--- src/rtl/mult_div_unit.sv ---
// Iterative MULT/MULTU/DIV/DIVU unit: one result bit per cycle, HI/LO result registers.
// Optional MTHI/MTLO write port enabled by defining MULTDIV_HILO_WRITE_EN.
module mult_div_unit #(
    parameter int WIDTH = 32
) (
    input  logic             clk,
    input  logic             reset,
    input  logic             start,
    input  logic [1:0]       op,
    input  logic [WIDTH-1:0] A,
    input  logic [WIDTH-1:0] B,
`ifdef MULTDIV_HILO_WRITE_EN
    input  logic             hilo_we,
    input  logic             hilo_sel,
    input  logic [WIDTH-1:0] hilo_wdata,
`endif
    output logic             busy,
    output logic             done,
    output logic             dz,
    output logic [WIDTH-1:0] hi,
    output logic [WIDTH-1:0] lo
);

    localparam int CW = $clog2(WIDTH + 1);

    typedef enum logic [1:0] {IDLE, CALC, FIX, DONE} state_t;

    state_t             state;
    logic               is_div;
    logic               is_signed;
    logic               sa;
    logic               sb;
    logic [WIDTH-1:0]   mag_a;
    logic [WIDTH-1:0]   mag_b;
    logic [2*WIDTH-1:0] acc;
    logic [CW-1:0]      cnt;

    logic [WIDTH:0]     add_sum;
    logic [WIDTH:0]     trial;
    logic [2*WIDTH-1:0] mul_next;
    logic [2*WIDTH-1:0] div_next;
    logic [2*WIDTH-1:0] prod;
    logic [WIDTH-1:0]   quot;
    logic [WIDTH-1:0]   rem;
    logic               a_neg;

    assign a_neg = ~op[0] & A[WIDTH-1];

    // One shift-add / restoring-divide step, plus sign fix-up of the final result
    always_comb begin
        add_sum  = {1'b0, acc[2*WIDTH-1:WIDTH]} + (acc[0] ? {1'b0, mag_a} : '0);
        mul_next = {add_sum, acc[WIDTH-1:1]};
        trial    = acc[2*WIDTH-1:WIDTH-1] - {1'b0, mag_b};
        if (!trial[WIDTH])
            div_next = {trial[WIDTH-1:0], acc[WIDTH-2:0], 1'b1};
        else
            div_next = {acc[2*WIDTH-2:0], 1'b0};
        prod = (is_signed && (sa ^ sb)) ? -acc : acc;
        quot = (is_signed && (sa ^ sb)) ? -acc[WIDTH-1:0] : acc[WIDTH-1:0];
        rem  = (is_signed && sa) ? -acc[2*WIDTH-1:WIDTH] : acc[2*WIDTH-1:WIDTH];
    end

    // Control FSM with registered busy/done/dz and the HI/LO result registers
    always_ff @(posedge clk) begin
        if (reset) begin
            state     <= IDLE;
            busy      <= 1'b0;
            done      <= 1'b0;
            dz        <= 1'b0;
            hi        <= '0;
            lo        <= '0;
            cnt       <= '0;
            acc       <= '0;
            is_div    <= 1'b0;
            is_signed <= 1'b0;
            sa        <= 1'b0;
            sb        <= 1'b0;
            mag_a     <= '0;
            mag_b     <= '0;
        end else begin
`ifdef MULTDIV_HILO_WRITE_EN
            if (hilo_we && !busy) begin
                if (hilo_sel)
                    hi <= hilo_wdata;
                else
                    lo <= hilo_wdata;
            end
`endif
            unique case (state)
                IDLE, DONE: begin
                    done <= 1'b0;
                    if (start) begin
                        is_div    <= op[1];
                        is_signed <= ~op[0];
                        sa        <= a_neg;
                        sb        <= ~op[0] & B[WIDTH-1];
                        mag_a     <= a_neg ? -A : A;
                        mag_b     <= (~op[0] & B[WIDTH-1]) ? -B : B;
                        // Lower half holds the value consumed bit by bit
                        if (op[1])
                            acc <= {{WIDTH{1'b0}}, a_neg ? -A : A};
                        else
                            acc <= {{WIDTH{1'b0}}, (~op[0] & B[WIDTH-1]) ? -B : B};
                        cnt   <= CW'(WIDTH);
                        dz    <= 1'b0;
                        busy  <= 1'b1;
                        state <= CALC;
                    end else begin
                        state <= IDLE;
                    end
                end
                CALC: begin
                    acc <= is_div ? div_next : mul_next;
                    cnt <= cnt - 1'b1;
                    if (cnt == CW'(1))
                        state <= FIX;
                end
                FIX: begin
                    if (is_div && mag_b == '0) begin
                        // Divide by zero returns the original dividend in HI
                        hi <= (is_signed && sa) ? -mag_a : mag_a;
                        lo <= '1;
                        dz <= 1'b1;
                    end else if (is_div) begin
                        hi <= rem;
                        lo <= quot;
                    end else begin
                        hi <= prod[2*WIDTH-1:WIDTH];
                        lo <= prod[WIDTH-1:0];
                    end
                    busy  <= 1'b0;
                    done  <= 1'b1;
                    state <= DONE;
                end
                default: state <= IDLE;
            endcase
        end
    end

endmodule

--- config.mk ---
export PLATFORM = asap7
export DESIGN_NAME = mult_div_unit
export DESIGN_NICKNAME = d
export VERILOG_FILES = /design/src/rtl/mult_div_unit.sv
export SDC_FILE = /design/constraint.sdc
export NUM_CORES = 1
export LEC_CHECK = 0
export BUFFER_PORTS_ARGS = -buffer_cell BUFx3_ASAP7_75t_R
export CAP_MARGIN = 20
export CORE_ASPECT_RATIO = 1.4
export CORE_UTILIZATION = 67
export CORNER = BC
export CTS_CLUSTER_SIZE = 30
export DETAILED_ROUTE_END_ITERATION = 10
export PLACE_DENSITY_LB_ADDON = 0.1
export SETUP_SLACK_MARGIN = 2.0
export SYNTH_ARGS = -nofsm -noshare
export SYNTH_HDL_FRONTEND = slang
export SYNTH_SLANG_ARGS = --single-unit
--- constraint.sdc ---
# times in ps, capacitances in fF
create_clock -name clk -period 1263 [get_ports clk]
set_input_delay 63.15 -clock clk [delete_from_list [all_inputs] [get_ports clk]]
set_output_delay 63.15 -clock clk [all_outputs]
set_load 1 [all_outputs]
# After elaboration in Yosys (flattened, before gate mapping)
# Index checks and enable logic that the tools add are counted.
dict set report totals {
  regBits 207
  inputBits 69
  output_inout_bits 67
  word_cells 73
}
dict set report op_classes {
  addsub 9
  eq_ne 7
  mux 27
  bitwise_logic 4
  reduce_logical 12
}
# cell n
set op_table {}
lappend op_table {{$mux W32} 11}
lappend op_table {{$mux W64} 4}
lappend op_table {{$neg A32 Y32} 5}
lappend op_table {{$pmux W64 S2} 1}
lappend op_table {{$neg A64 Y64} 1}
lappend op_table {{$add A32 B32 Y33} 1}
lappend op_table {{$sub A33 B32 Y33} 1}
lappend op_table {{$logic_not A32 Y1} 1}
lappend op_table {{$pmux W6 S2} 1}
lappend op_table {{$eq A6 B1 Y1 const B} 1}
lappend op_table {{$mux W6} 1}
lappend op_table {{$ne A2 B2 Y1 const B} 3}
lappend op_table {{$pmux W1 S2} 3}
lappend op_table {{$pmux W2 S3} 1}
lappend op_table {{$reduce_and A2 Y1} 3}
lappend op_table {{$sub A6 B1 Y6 const B} 1}
lappend op_table {{$eq A2 B2 Y1 const B} 2}
lappend op_table {{$mux W1} 4}
lappend op_table {{$reduce_bool A2 Y1} 2}
lappend op_table {{$logic_and A1 B1 Y1} 3}
lappend op_table {{$reduce_and A3 Y1} 1}
lappend op_table {{$and A1 B1 Y1} 2}
lappend op_table {{$eq A2 B1 Y1 const B} 1}
lappend op_table {{$logic_not A2 Y1} 1}
lappend op_table {{other kinds (4)} 4}

# Depth between registers and ports, before layout
# Gate-level depths: netlist of the first run.
dict set report depth {
  depth_word 6
  mapped_depth 18
  depth_no_buf 13
}

# Worst setup path after synthesis of the first run
# OpenSTA, ideal clock, no wires.
dict set report synth_path {
  path_kind {register -> register}
  start {reg acc[0]}
  end {reg acc[57]}
  setup_ps 15.4
  arrival_ps 428.1
  t_required_ps 1247.6
  path_slack_ps 819.5
  stages_incl_launch_ff 19
  path_cell_list {DFFHQNx1 -> BUFx2 -> BUFx2 -> BUFx2 -> BUFx2 -> BUFx2 -> OR2x2 -> FAx1 -> INVx1 -> OA31x2 -> AND4x1 -> OA31x2 -> OA21x2 -> OA21x2 -> OA211x2 -> OA21x2 -> XNOR2x2 -> NAND2x1 -> AO32x1}
}
dict set report synth_via {
  elab_chain_len 4
}
# item line_no
set synth_lines {}
lappend synth_lines {{start, declared} 35} ;# logic [2*WIDTH-1:0] acc;
lappend synth_lines {{start signal, assigned} 101} ;# acc <= {{WIDTH{1'b0}}, a_neg ? -A : A};
lappend synth_lines {{start signal, assigned} 103} ;# acc <= {{WIDTH{1'b0}}, (~op[0] & B[WIDTH-1]) ? -B : B};
lappend synth_lines {{start signal, assigned} 113} ;# acc <= is_div ? div_next : mul_next;
lappend synth_lines {{$mux W32} 51} ;# add_sum = {1'b0, acc[2*WIDTH-1:WIDTH]} + (acc[0] ? {1'b0, mag_a} : '0);
lappend synth_lines {{$add A32 B32 Y33} 51}
lappend synth_lines {{$mux W64} 113}
lappend synth_lines {{$pmux W64 S2} 89} ;# unique case (state)
# No other way between the ends.
# A chain may end at the register's enable or synchronous reset.

# Worst setup path in the final report of the first run
dict set report layout_path {
  start {reg acc[48]}
  end {reg acc[62]}
}
dict set report layout_via {
  elab_chain_len 4
}
# item line_no
set layout_lines {}
lappend layout_lines {{$sub A33 B32 Y33} 53} ;# trial = acc[2*WIDTH-1:WIDTH-1] - {1'b0, mag_b};
lappend layout_lines {{$mux W64} 54} ;# if (!trial[WIDTH])
lappend layout_lines {{$mux W64 *} 113}
lappend layout_lines {{$pmux W64 S2 *} 89}
# Every way passes the cells marked *; elsewhere a longest branch is shown, timed or not.

==> results of run 1 <==
## registers in the layout (all words and copies together) (netlist names), 2 cells and up
signal / flops
lo: 32
state: 2
hi: 32
mag_a: 32
cnt: 6
mag_b: 32
acc: 64
## kinds of logic (layout without fill, tap and decap cells)
kind of cell,after synthesis,in the layout,synth area share
AOI/OAI and AO/OA,749,749,0.293
xor gates and xnor gates,302,302,0.166
adders and majority gates,45,45,0.0207
buffers and inverters,423,377,0.0840
DFF,207,207,0.206
and+or+nand+nor,748,748,0.230
## critical path, delay by kind of cell (launching register included)
kind	cells	cell delay, ps
and+or+nand+nor	2	141
DFF	1	73
AOI/OAI and AO/OA	8	201
buffers and inverters	1	44
## cell usage in the layout, fill, tap and decap left out, types with 4 or more instances in the layout
| master | instances |
|---|---|
| OA22x2 | 6 |
| AOI211x1 | 28 |
| AOI221x1 | 5 |
| OA21x2 | 103 |
| INVx1 | 214 |
| OA211x2 | 195 |
| OA31x2 | 7 |
| DFFHQNx1 | 205 |
| OR5x1 | 7 |
| OA222x2 | 11 |
| AO32x1 | 28 |
| AOI22x1 | 5 |
| AO221x1 | 52 |
| AND5x1 | 16 |
| BUFx16f | 10 |
| NAND2x1 | 179 |
| BUFx3 | 142 |
| OAI21x1 | 26 |
| NOR2x1 | 81 |
| XNOR2x2 | 245 |
| NAND3x1 | 4 |
| OR3x1 | 95 |
| AO211x2 | 5 |
| OR2x2 | 54 |
| AO22x1 | 17 |
| OAI22x1 | 6 |
| AND2x2 | 161 |
| MAJx2 | 43 |
| AOI21x1 | 23 |
| AND4x1 | 39 |
| AND3x1 | 96 |
| AO21x1 | 229 |
| XOR2x2 | 55 |
| OR4x1 | 13 |
## per-stage QoR
stage               power [mW]  instances  hold WS, ps  utilization  setup slack [ps]
finish                    2.15       2610         23.9        0.697               778
global route              2.19       2610         22.1        0.697               777
CTS                       2.12       2609         23.9        0.696               797
detailed placement        1.92       2590         40.1        0.683               797
global placement          1.91       2590         40.3        0.683               805
floorplan                 1.74       2474         39.0            -               819
## per-layer routing
layer  part of all wire  vias to the layer above
M7               0.0024                        -
M6              0.00024                        6
M5                0.062                       10
M4                 0.11                      313
M3                 0.55                     2009
M2                 0.28                    12700
M1                    -                     8532
## area by class of cell
cell class,count,area share
timing repair buffer,143,0.0421
inverter,215,0.0313
multi-input combinational,1844,0.689
clock buffer,16,0.0161
sequential,207,0.200
clock inverter,3,0.00329
tap,182,0.0176
## path summary, 6_finish.rpt
kind               to  slack [ps]  cells after the start
min          mag_a[0]          24                      2
min reg2reg    hi[17]          40                      1
max           acc[62]         778                     11
max reg2reg   acc[62]         778                     11
## power by group through the flow
stage          clock network (mW)  logic [mW]  registers [mW]
2_1_floorplan                   0        1.27           0.467
6_report                    0.208        1.37           0.575
5_1_grt                     0.213        1.40           0.578
4_1_cts                     0.207        1.35           0.570
3_3_place_gp                    0        1.34           0.577
3_5_place_dp                    0        1.34           0.579
==> results.md, run 1 <==
- M3 Use GR: 0.430
- CTS tree: done
- Critical path required time: 1313 ps
- P_int: 1.26 mW
- Area grow syn2layout: 2.99%
- Vias/cell: 9.03
- Routed M2 length: 2290 um
- Leak: 219 nW
- Share of layout cells above drive strength 1: 0.434
- Longest Clk Path Bufs: 3
- Crit share post-route: 0.384
- Syn_area_per_cell: 0.118 um2
- Critical path class: flip-flop to flip-flop
- CP max stage delay: 79 ps
- Max Freq: 2060 MHz
- Register area share after synthesis: 0.206
- CTS Buf Count: 13
- Final setup viols: 0
- Post-synthesis cell area: 293 um2
- HPWL Detailed: 6390 um
- Post-synthesis cell count: 2,474
- Design area: 301 um2
- RePlAce Congestion: 0.657
- Width of the chip: 19.7 um
- RSZ-0062 raised after global routing: false
- First-iteration detailed-routing DRC count: 726
- Area of the multi-input gates: 208 um2
- Final Hold Vio Count: 0
- PortBufs: 135
- Combinational power share: 0.636
- Slew Viols, Final: 0
- Antenna cells: 0
- Arr. time, crit path: 535 ps
- Crit-path max FO: 19
- Sequential Power Share: 0.267
- Clock H-tree levels: 1
- Net switching power: 889 uW
- Vias: 23,600
- M3 routed WL: 4500 um
- Core area: 433 um2
- First-pass GRT wire length: 11,900 um
- Placed Area: 295 um2
- Number of global-route vias before repair: 21,200
- Hold Path Class: primary input to flip-flop
- Leading area contributor after synthesis: DFFHQNx1
- Grt M4 use: 0.0400
- Clock sinks: 207
- Status: finished clean
- Global routing's busiest layer: M3
- Seq. cell area: 60.4 um2
- Switching share of power: 0.413
- Final-stage net count: 2,495
- Min cycle time layout: 485 ps
- Post-cts repair resize count: 0
- Final ANT Viol Nets: 0
- DIE HEIGHT: 26.7 um
- M2 GRT Util: 0.329
- Syn_nets: 2,545
- Setup TNS: 0 ps
- Worst Tran Pin Value: 259 ps
- Worst-path clk slew: 16 ps
- RR Startpoint: acc[48]
- TritonRoute pass-1 iters: 5
- Hold_sp: A[0]
- Flop and latch count out of synthesis: 207
- VDD IR-drop max: 2.89 mV
- Setup bufs post-CTS: 0
- CP Cell Sequence: INVx1 > OA211x2 > AO32x1 > OA22x2 > AO221x1 > AOI221x1 > AND3x1 > NOR2x1 > OA211x2 > AO21x1 > OAI22x1
- Share of the synthesized area in the top cell type: 0.206
- Drt wl/cell: 3.15 um
- Most common flop cell mapped by yosys: DFFHQNx1
- Synth top cells by count: XNOR2x2, AO21x1, INVx1
- Synth Warn #: 1
- Synth top area cells: DFFHQNx1, XNOR2x2, OA211x2
- Congestion Overflow GR: 0
- Worst-Skew Late Latency: 64 ps
- Initial Util: 0.676
- Maxcap violations: 0
- Critical-path top delay cell: NOR2x1
- Netlist cell types: 38
- Power Density: 7140 nW/um2
- # fillers: 2,386
- Drt drc: 0
- Largest net degree at the start of global routing: 79
- GRT Overall Usage: 0.182
- Routed wl M4: 895 um
- Final WL: 8220 um
- Cell with the most instances after synthesis: XNOR2x2
- Crit path launch type: flip-flop
- Slew HR: 0.190
- FP Rows: 91
- Kind of end point of the critical path: flip-flop
- CTS Hold Buffers Added: 0
- Clk root buf: BUFx8
- Die area: 525 um2
- # IOs: 136
- Clock Skew: 6.82 ps
- Asr flop ratio synth: 0
- Crit path from: acc[48]
- Most frequent CP cell: OA211x2
- Clock power share: 0.097
No activity file was read; power rests on OpenSTA's default activity.
==> run 2, diff against run 1 <==
- CORE_UTILIZATION: 67 -> 63
- clock period: 1263 -> 495 ps (I/O delays scaled with it)
==> results.md, run 2 (synthesis results as in run 1) <==
- Vias/cell: 8.78
- P_int: 3.18 mW
- CP max stage delay: 76 ps
- Drt drc: 0
- Routed wl M4: 727 um
- Reg with most FFs: acc
- Setup TNS: 0 ps
- HPWL Detailed: 6450 um
- Post-cts repair resize count: 0
- Buffers & Inverters on Critical Path: 1
- FP Rows: 94
- Most common cell after layout, fill and taps aside: XNOR2x2
- Die area: 556 um2
- Min cycle time layout: 454 ps
- Arr. time, crit path: 503 ps
- Most frequent CP cell: AO221x1
- CTS Buf Count: 13
- Reg2Reg Depth: 11
- Switching share of power: 0.416
- Antenna cells: 0
- TritonRoute pass-1 iters: 5
- Clock sinks: 207
- CTS tree: done
- Clock H-tree levels: 1
- Most frequent cells in the layout: XNOR2x2, AO21x1, INVx1
- Crit-path max FO: 19
- Initial Util: 0.635
- Sequential Power Share: 0.260
- Worst-path clk slew: 18 ps
- Leak: 223 nW
- Worst-Skew Late Latency: 65 ps
- Hold Path Class: primary input to flip-flop
- Clock Skew: 6.97 ps
- Final setup viols: 0
- Slew HR: 0.370
- CP Cell Sequence: INVx1 > AND2x2 > AO221x1 > OA22x2 > AO221x1 > AOI221x1 > AND3x1 > NOR2x1 > OA211x2 > AO21x1 > OAI22x1
- Kind of end point of the critical path: flip-flop
- Power Density: 17,900 nW/um2
- DP Cell Count: 2,628
- RSZ-0062 raised after global routing: false
- Congestion Overflow GR: 0
- Width of the chip: 20.2 um
- Vias: 23,500
- Critical path required time: 544 ps
- First-pass GRT wire length: 11,900 um
- Number of global-route vias before repair: 21,000
- Maxcap violations: 0
- Area grow syn2layout: 4.20%
- Worst Hold Path Cells: 4
- Crit path launch type: flip-flop
- Largest register FFs: 64
- Largest net degree at the start of global routing: 88
- Max Freq: 2200 MHz
- Worst Tran Pin Value: 201 ps
- Critical Path Stages: 11
- First-iteration detailed-routing DRC count: 726
- M3 routed WL: 4620 um
- Drt wl/cell: 3.07 um
- CP delay by family, top: simple AND/OR/NAND/NOR gates
- PortBufs: 135
- Longest Clk Path Bufs: 3
- DIE HEIGHT: 27.5 um
- Net switching power: 2.26 mW
- Share of layout cells above drive strength 1: 0.447
- Final WL: 8200 um
- Crit share post-route: 0.916
- Combinational power share: 0.648
- Hold WS: 0.194 ps
- Final Hold Vio Count: 0
- GRT Overall Usage: 0.171
- Status: finished clean
- Clk root buf: BUFx8
- Clock power share: 0.091
- Fin cells: 2,672
- RePlAce Congestion: 0.645
- Setup bufs post-CTS: 0
- Routed M2 length: 2430 um
- Critical path class: flip-flop to flip-flop
- Final ANT Viol Nets: 0
- Slew Viols, Final: 0
- Core area: 460 um2
- VDD IR-drop max: 5.13 mV
- # IOs: 136
- Final-stage net count: 2,549
- Critical-path top delay cell: NOR2x1
==> run 2: path summary, 6_finish.rpt <==
kind	from	endpoint	slack [ps]
worst max register to register	acc[49]	acc[62]	41
worst max-delay path	acc[49]	acc[62]	41
worst min-delay path	A[8]	mag_a[8]	0.2
worst min register to register	hi[14]	hi[14]	41
==> run 2: timing repair <==
item	in CTS	in global routing
setup endpoints to repair	0	0
hold buffers	19	4
endpoints found under the hold margin	27	4
==> run 2: worst min-delay path: stages <==
cell	delay, ps
BUFx2	10
BUFx3	12
XNOR2x2	17
AOI211x1	12
==> run 2: power groups by stage <==
stage / registers, mW / clock network, mW / logic [mW]
final: 1.42 / 0.497 / 3.53
after global placement: 1.43 / 0 / 3.45
after detailed placement: 1.43 / 0 / 3.47
after floorplan: 1.19 / 0 / 3.24
after CTS: 1.41 / 0.493 / 3.48
after global routing: 1.43 / 0.509 / 3.62
==> run 2: cell type report <==
class / count / area (um2)
fill: 2632 / 156
clock inverter: 3 / 0.292
inverter: 215 / 9.42
timing repair buffer: 197 / 17.1
multi-input combinational: 1844 / 208
clock buffer: 18 / 4.51
sequential: 207 / 60.4
tap: 188 / 5.48
==> run 2: metrics by stage <==
stage | worst slack, ps | utilization | cell area [um2] | power, mW
2_1_floorplan | 51.5 | - | 293 | 4.43
3_3_place_gp | 57.3 | 0.648 | 298 | 4.88
3_5_place_dp | 50.5 | 0.648 | 298 | 4.90
4_1_cts | 52.7 | 0.661 | 305 | 5.39
5_1_grt | 31.1 | 0.662 | 305 | 5.56
6_report | 41.4 | 0.662 | 305 | 5.44
==> run 2: routing by layer <==
layer / up-vias / track usage / share of wire
M1: 8641 / - / -
M2: 12900 / 0.321 / 0.30
M3: 1671 / 0.412 / 0.56
M4: 260 / 0.0263 / 0.089
M5: 0 / 0.0572 / 0.051
M6: 0 / 0 / 0
M7: - / 0 / 0
==> run 3, diff against run 2 <==
- RECOVER_POWER: default -> 100
==> results.md, run 3 (synthesis results as in run 1) <==
- PortBufs: 135
- Largest net degree at the start of global routing: 88
- Initial Util: 0.635
- Top routing layer in use: M5
- Kind of end point of the critical path: flip-flop
- Die area: 556 um2
- First-pass GRT wire length: 11,900 um
- Setup TNS: 0 ps
- Crit-path max FO: 19
- RSZ-0062 raised after global routing: false
- Antenna cells: 0
- # IOs: 136
- Most frequent cells in the layout: XNOR2x2, AO21x1, INVx1
- Worst-path clk slew: 18 ps
- Longest Clk Path Bufs: 3
- Critical path class: flip-flop to flip-flop
- Maxcap violations: 0
- Congestion Overflow GR: 0
- VDD IR-drop max: 5.17 mV
- Most common cell after layout, fill and taps aside: XNOR2x2
- Width of the chip: 20.2 um
- Crit path launch type: flip-flop
- Slew Viols, Final: 0
- Core area: 460 um2
- Share of layout cells above drive strength 1: 0.446
- Design Power: 5.41 mW
- Clk root buf: BUFx8
- Number of global-route vias before repair: 21,000
- Clock sinks: 207
- Setup bufs post-CTS: 0
- Arr. time, crit path: 503 ps
- Drt drc: 0
- Slew HR: 0.374
- Critical path required time: 544 ps
- Hold Path Class: primary input to flip-flop
- Area grow syn2layout: 3.77%
- M3 routed WL: 4620 um
- Final WL: 8190 um
- Drt wl/cell: 3.07 um
- Status: finished clean
- Min cycle time layout: 454 ps
- Worst Tran Pin Value: 200 ps
- Largest register FFs: 64
- Final-stage net count: 2,549
- Final setup viols: 0
- Vias/cell: 8.82
- First-iteration detailed-routing DRC count: 667
- Vias: 23,600
- TritonRoute pass-1 iters: 6
- CTS Buf Count: 13
- Final Hold Vio Count: 0
- Final ANT Viol Nets: 0
- Max Freq: 2200 MHz
- GRT Overall Usage: 0.171
- Clock H-tree levels: 1
- Leak: 220 nW
- Power Density: 17,800 nW/um2
- Clock Skew: 6.68 ps
- Worst-Skew Late Latency: 64 ps
- Crit share post-route: 0.917
- CTS tree: done
- RePlAce Congestion: 0.645
- Reg with most FFs: acc
- Routed M2 length: 2420 um
- FP Rows: 94
- DIE HEIGHT: 27.5 um
- HPWL Detailed: 6450 um
- Routed wl M4: 736 um
[run 3: changes by cell type in the layout (fill, tap and decap cells not counted)]
cell     change
NAND2x2      -1
BUFx3       -76
BUFx6f       -1
NAND2x1      +1
BUFx2       +77
[run 3: cell type report]
cell class / count / area (um2)
clock inverter: 3 / 0.292
clock buffer: 18 / 4.51
timing repair buffer: 197 / 15.9
inverter: 215 / 9.42
fill: 2652 / 157
sequential: 207 / 60.4
tap: 188 / 5.48
multi-input combinational: 1844 / 208
[run 3: routing by layer]
layer | up-vias | GRT usage
M4 | 245 | 0.0263
M5 | 0 | 0.0572
M7 | - | 0
M1 | 8641 | -
M3 | 1706 | 0.412
M2 | 13000 | 0.321
M6 | 0 | 0
[run 3: per-stage QoR]
stage	area (um2)	hold WS (ps)	util	worst slack [ps]	std cells
final	304	0.440	0.659	41.2	2672
after global routing	304	1.51	0.659	31.1	2672
after CTS	305	0.0267	0.661	52.7	2668
after detailed placement	298	40.4	0.648	50.5	2628
after global placement	298	40.3	0.648	57.3	2628
after floorplan	293	35.8	-	51.5	2474
[run 3: timing repair]
item | in CTS | in global routing
resized for setup | 0 | 0
hold endpoints to repair | 27 | 4
setup endpoints to repair | 0 | 0
hold buffers | 19 | 4
[run 3: critical path, stage by stage (launching register included)]
cell,delay [ps]
DFFHQNx1,68
INVx1,43
AND2x2,30
AO221x1,24
OA22x2,21
AO221x1,28
AOI221x1,20
AND3x1,58
NOR2x1,75
OA211x2,39
AO21x1,18
OAI22x1,10
[run 3: path summary, 6_finish.rpt]
kind	from	end	slack (ps)	depth (start not counted)
worst max-delay path	acc[49]	acc[62]	41	11
worst min-delay path	A[8]	mag_a[8]	0.4	4
worst max register to register	acc[49]	acc[62]	41	11
worst min register to register	hi[14]	hi[14]	41	1
[run 3: power by group]
| group | leakage (nW) | total [mW] | switching (mW) | internal, mW |
|---|---|---|---|---|
| Sequential | 33.7 | 1.42 | 0.403 | 1.01 |
| Clock | 4.62 | 0.498 | 0.242 | 0.256 |
| Combinational | 182 | 3.50 | 1.61 | 1.89 |
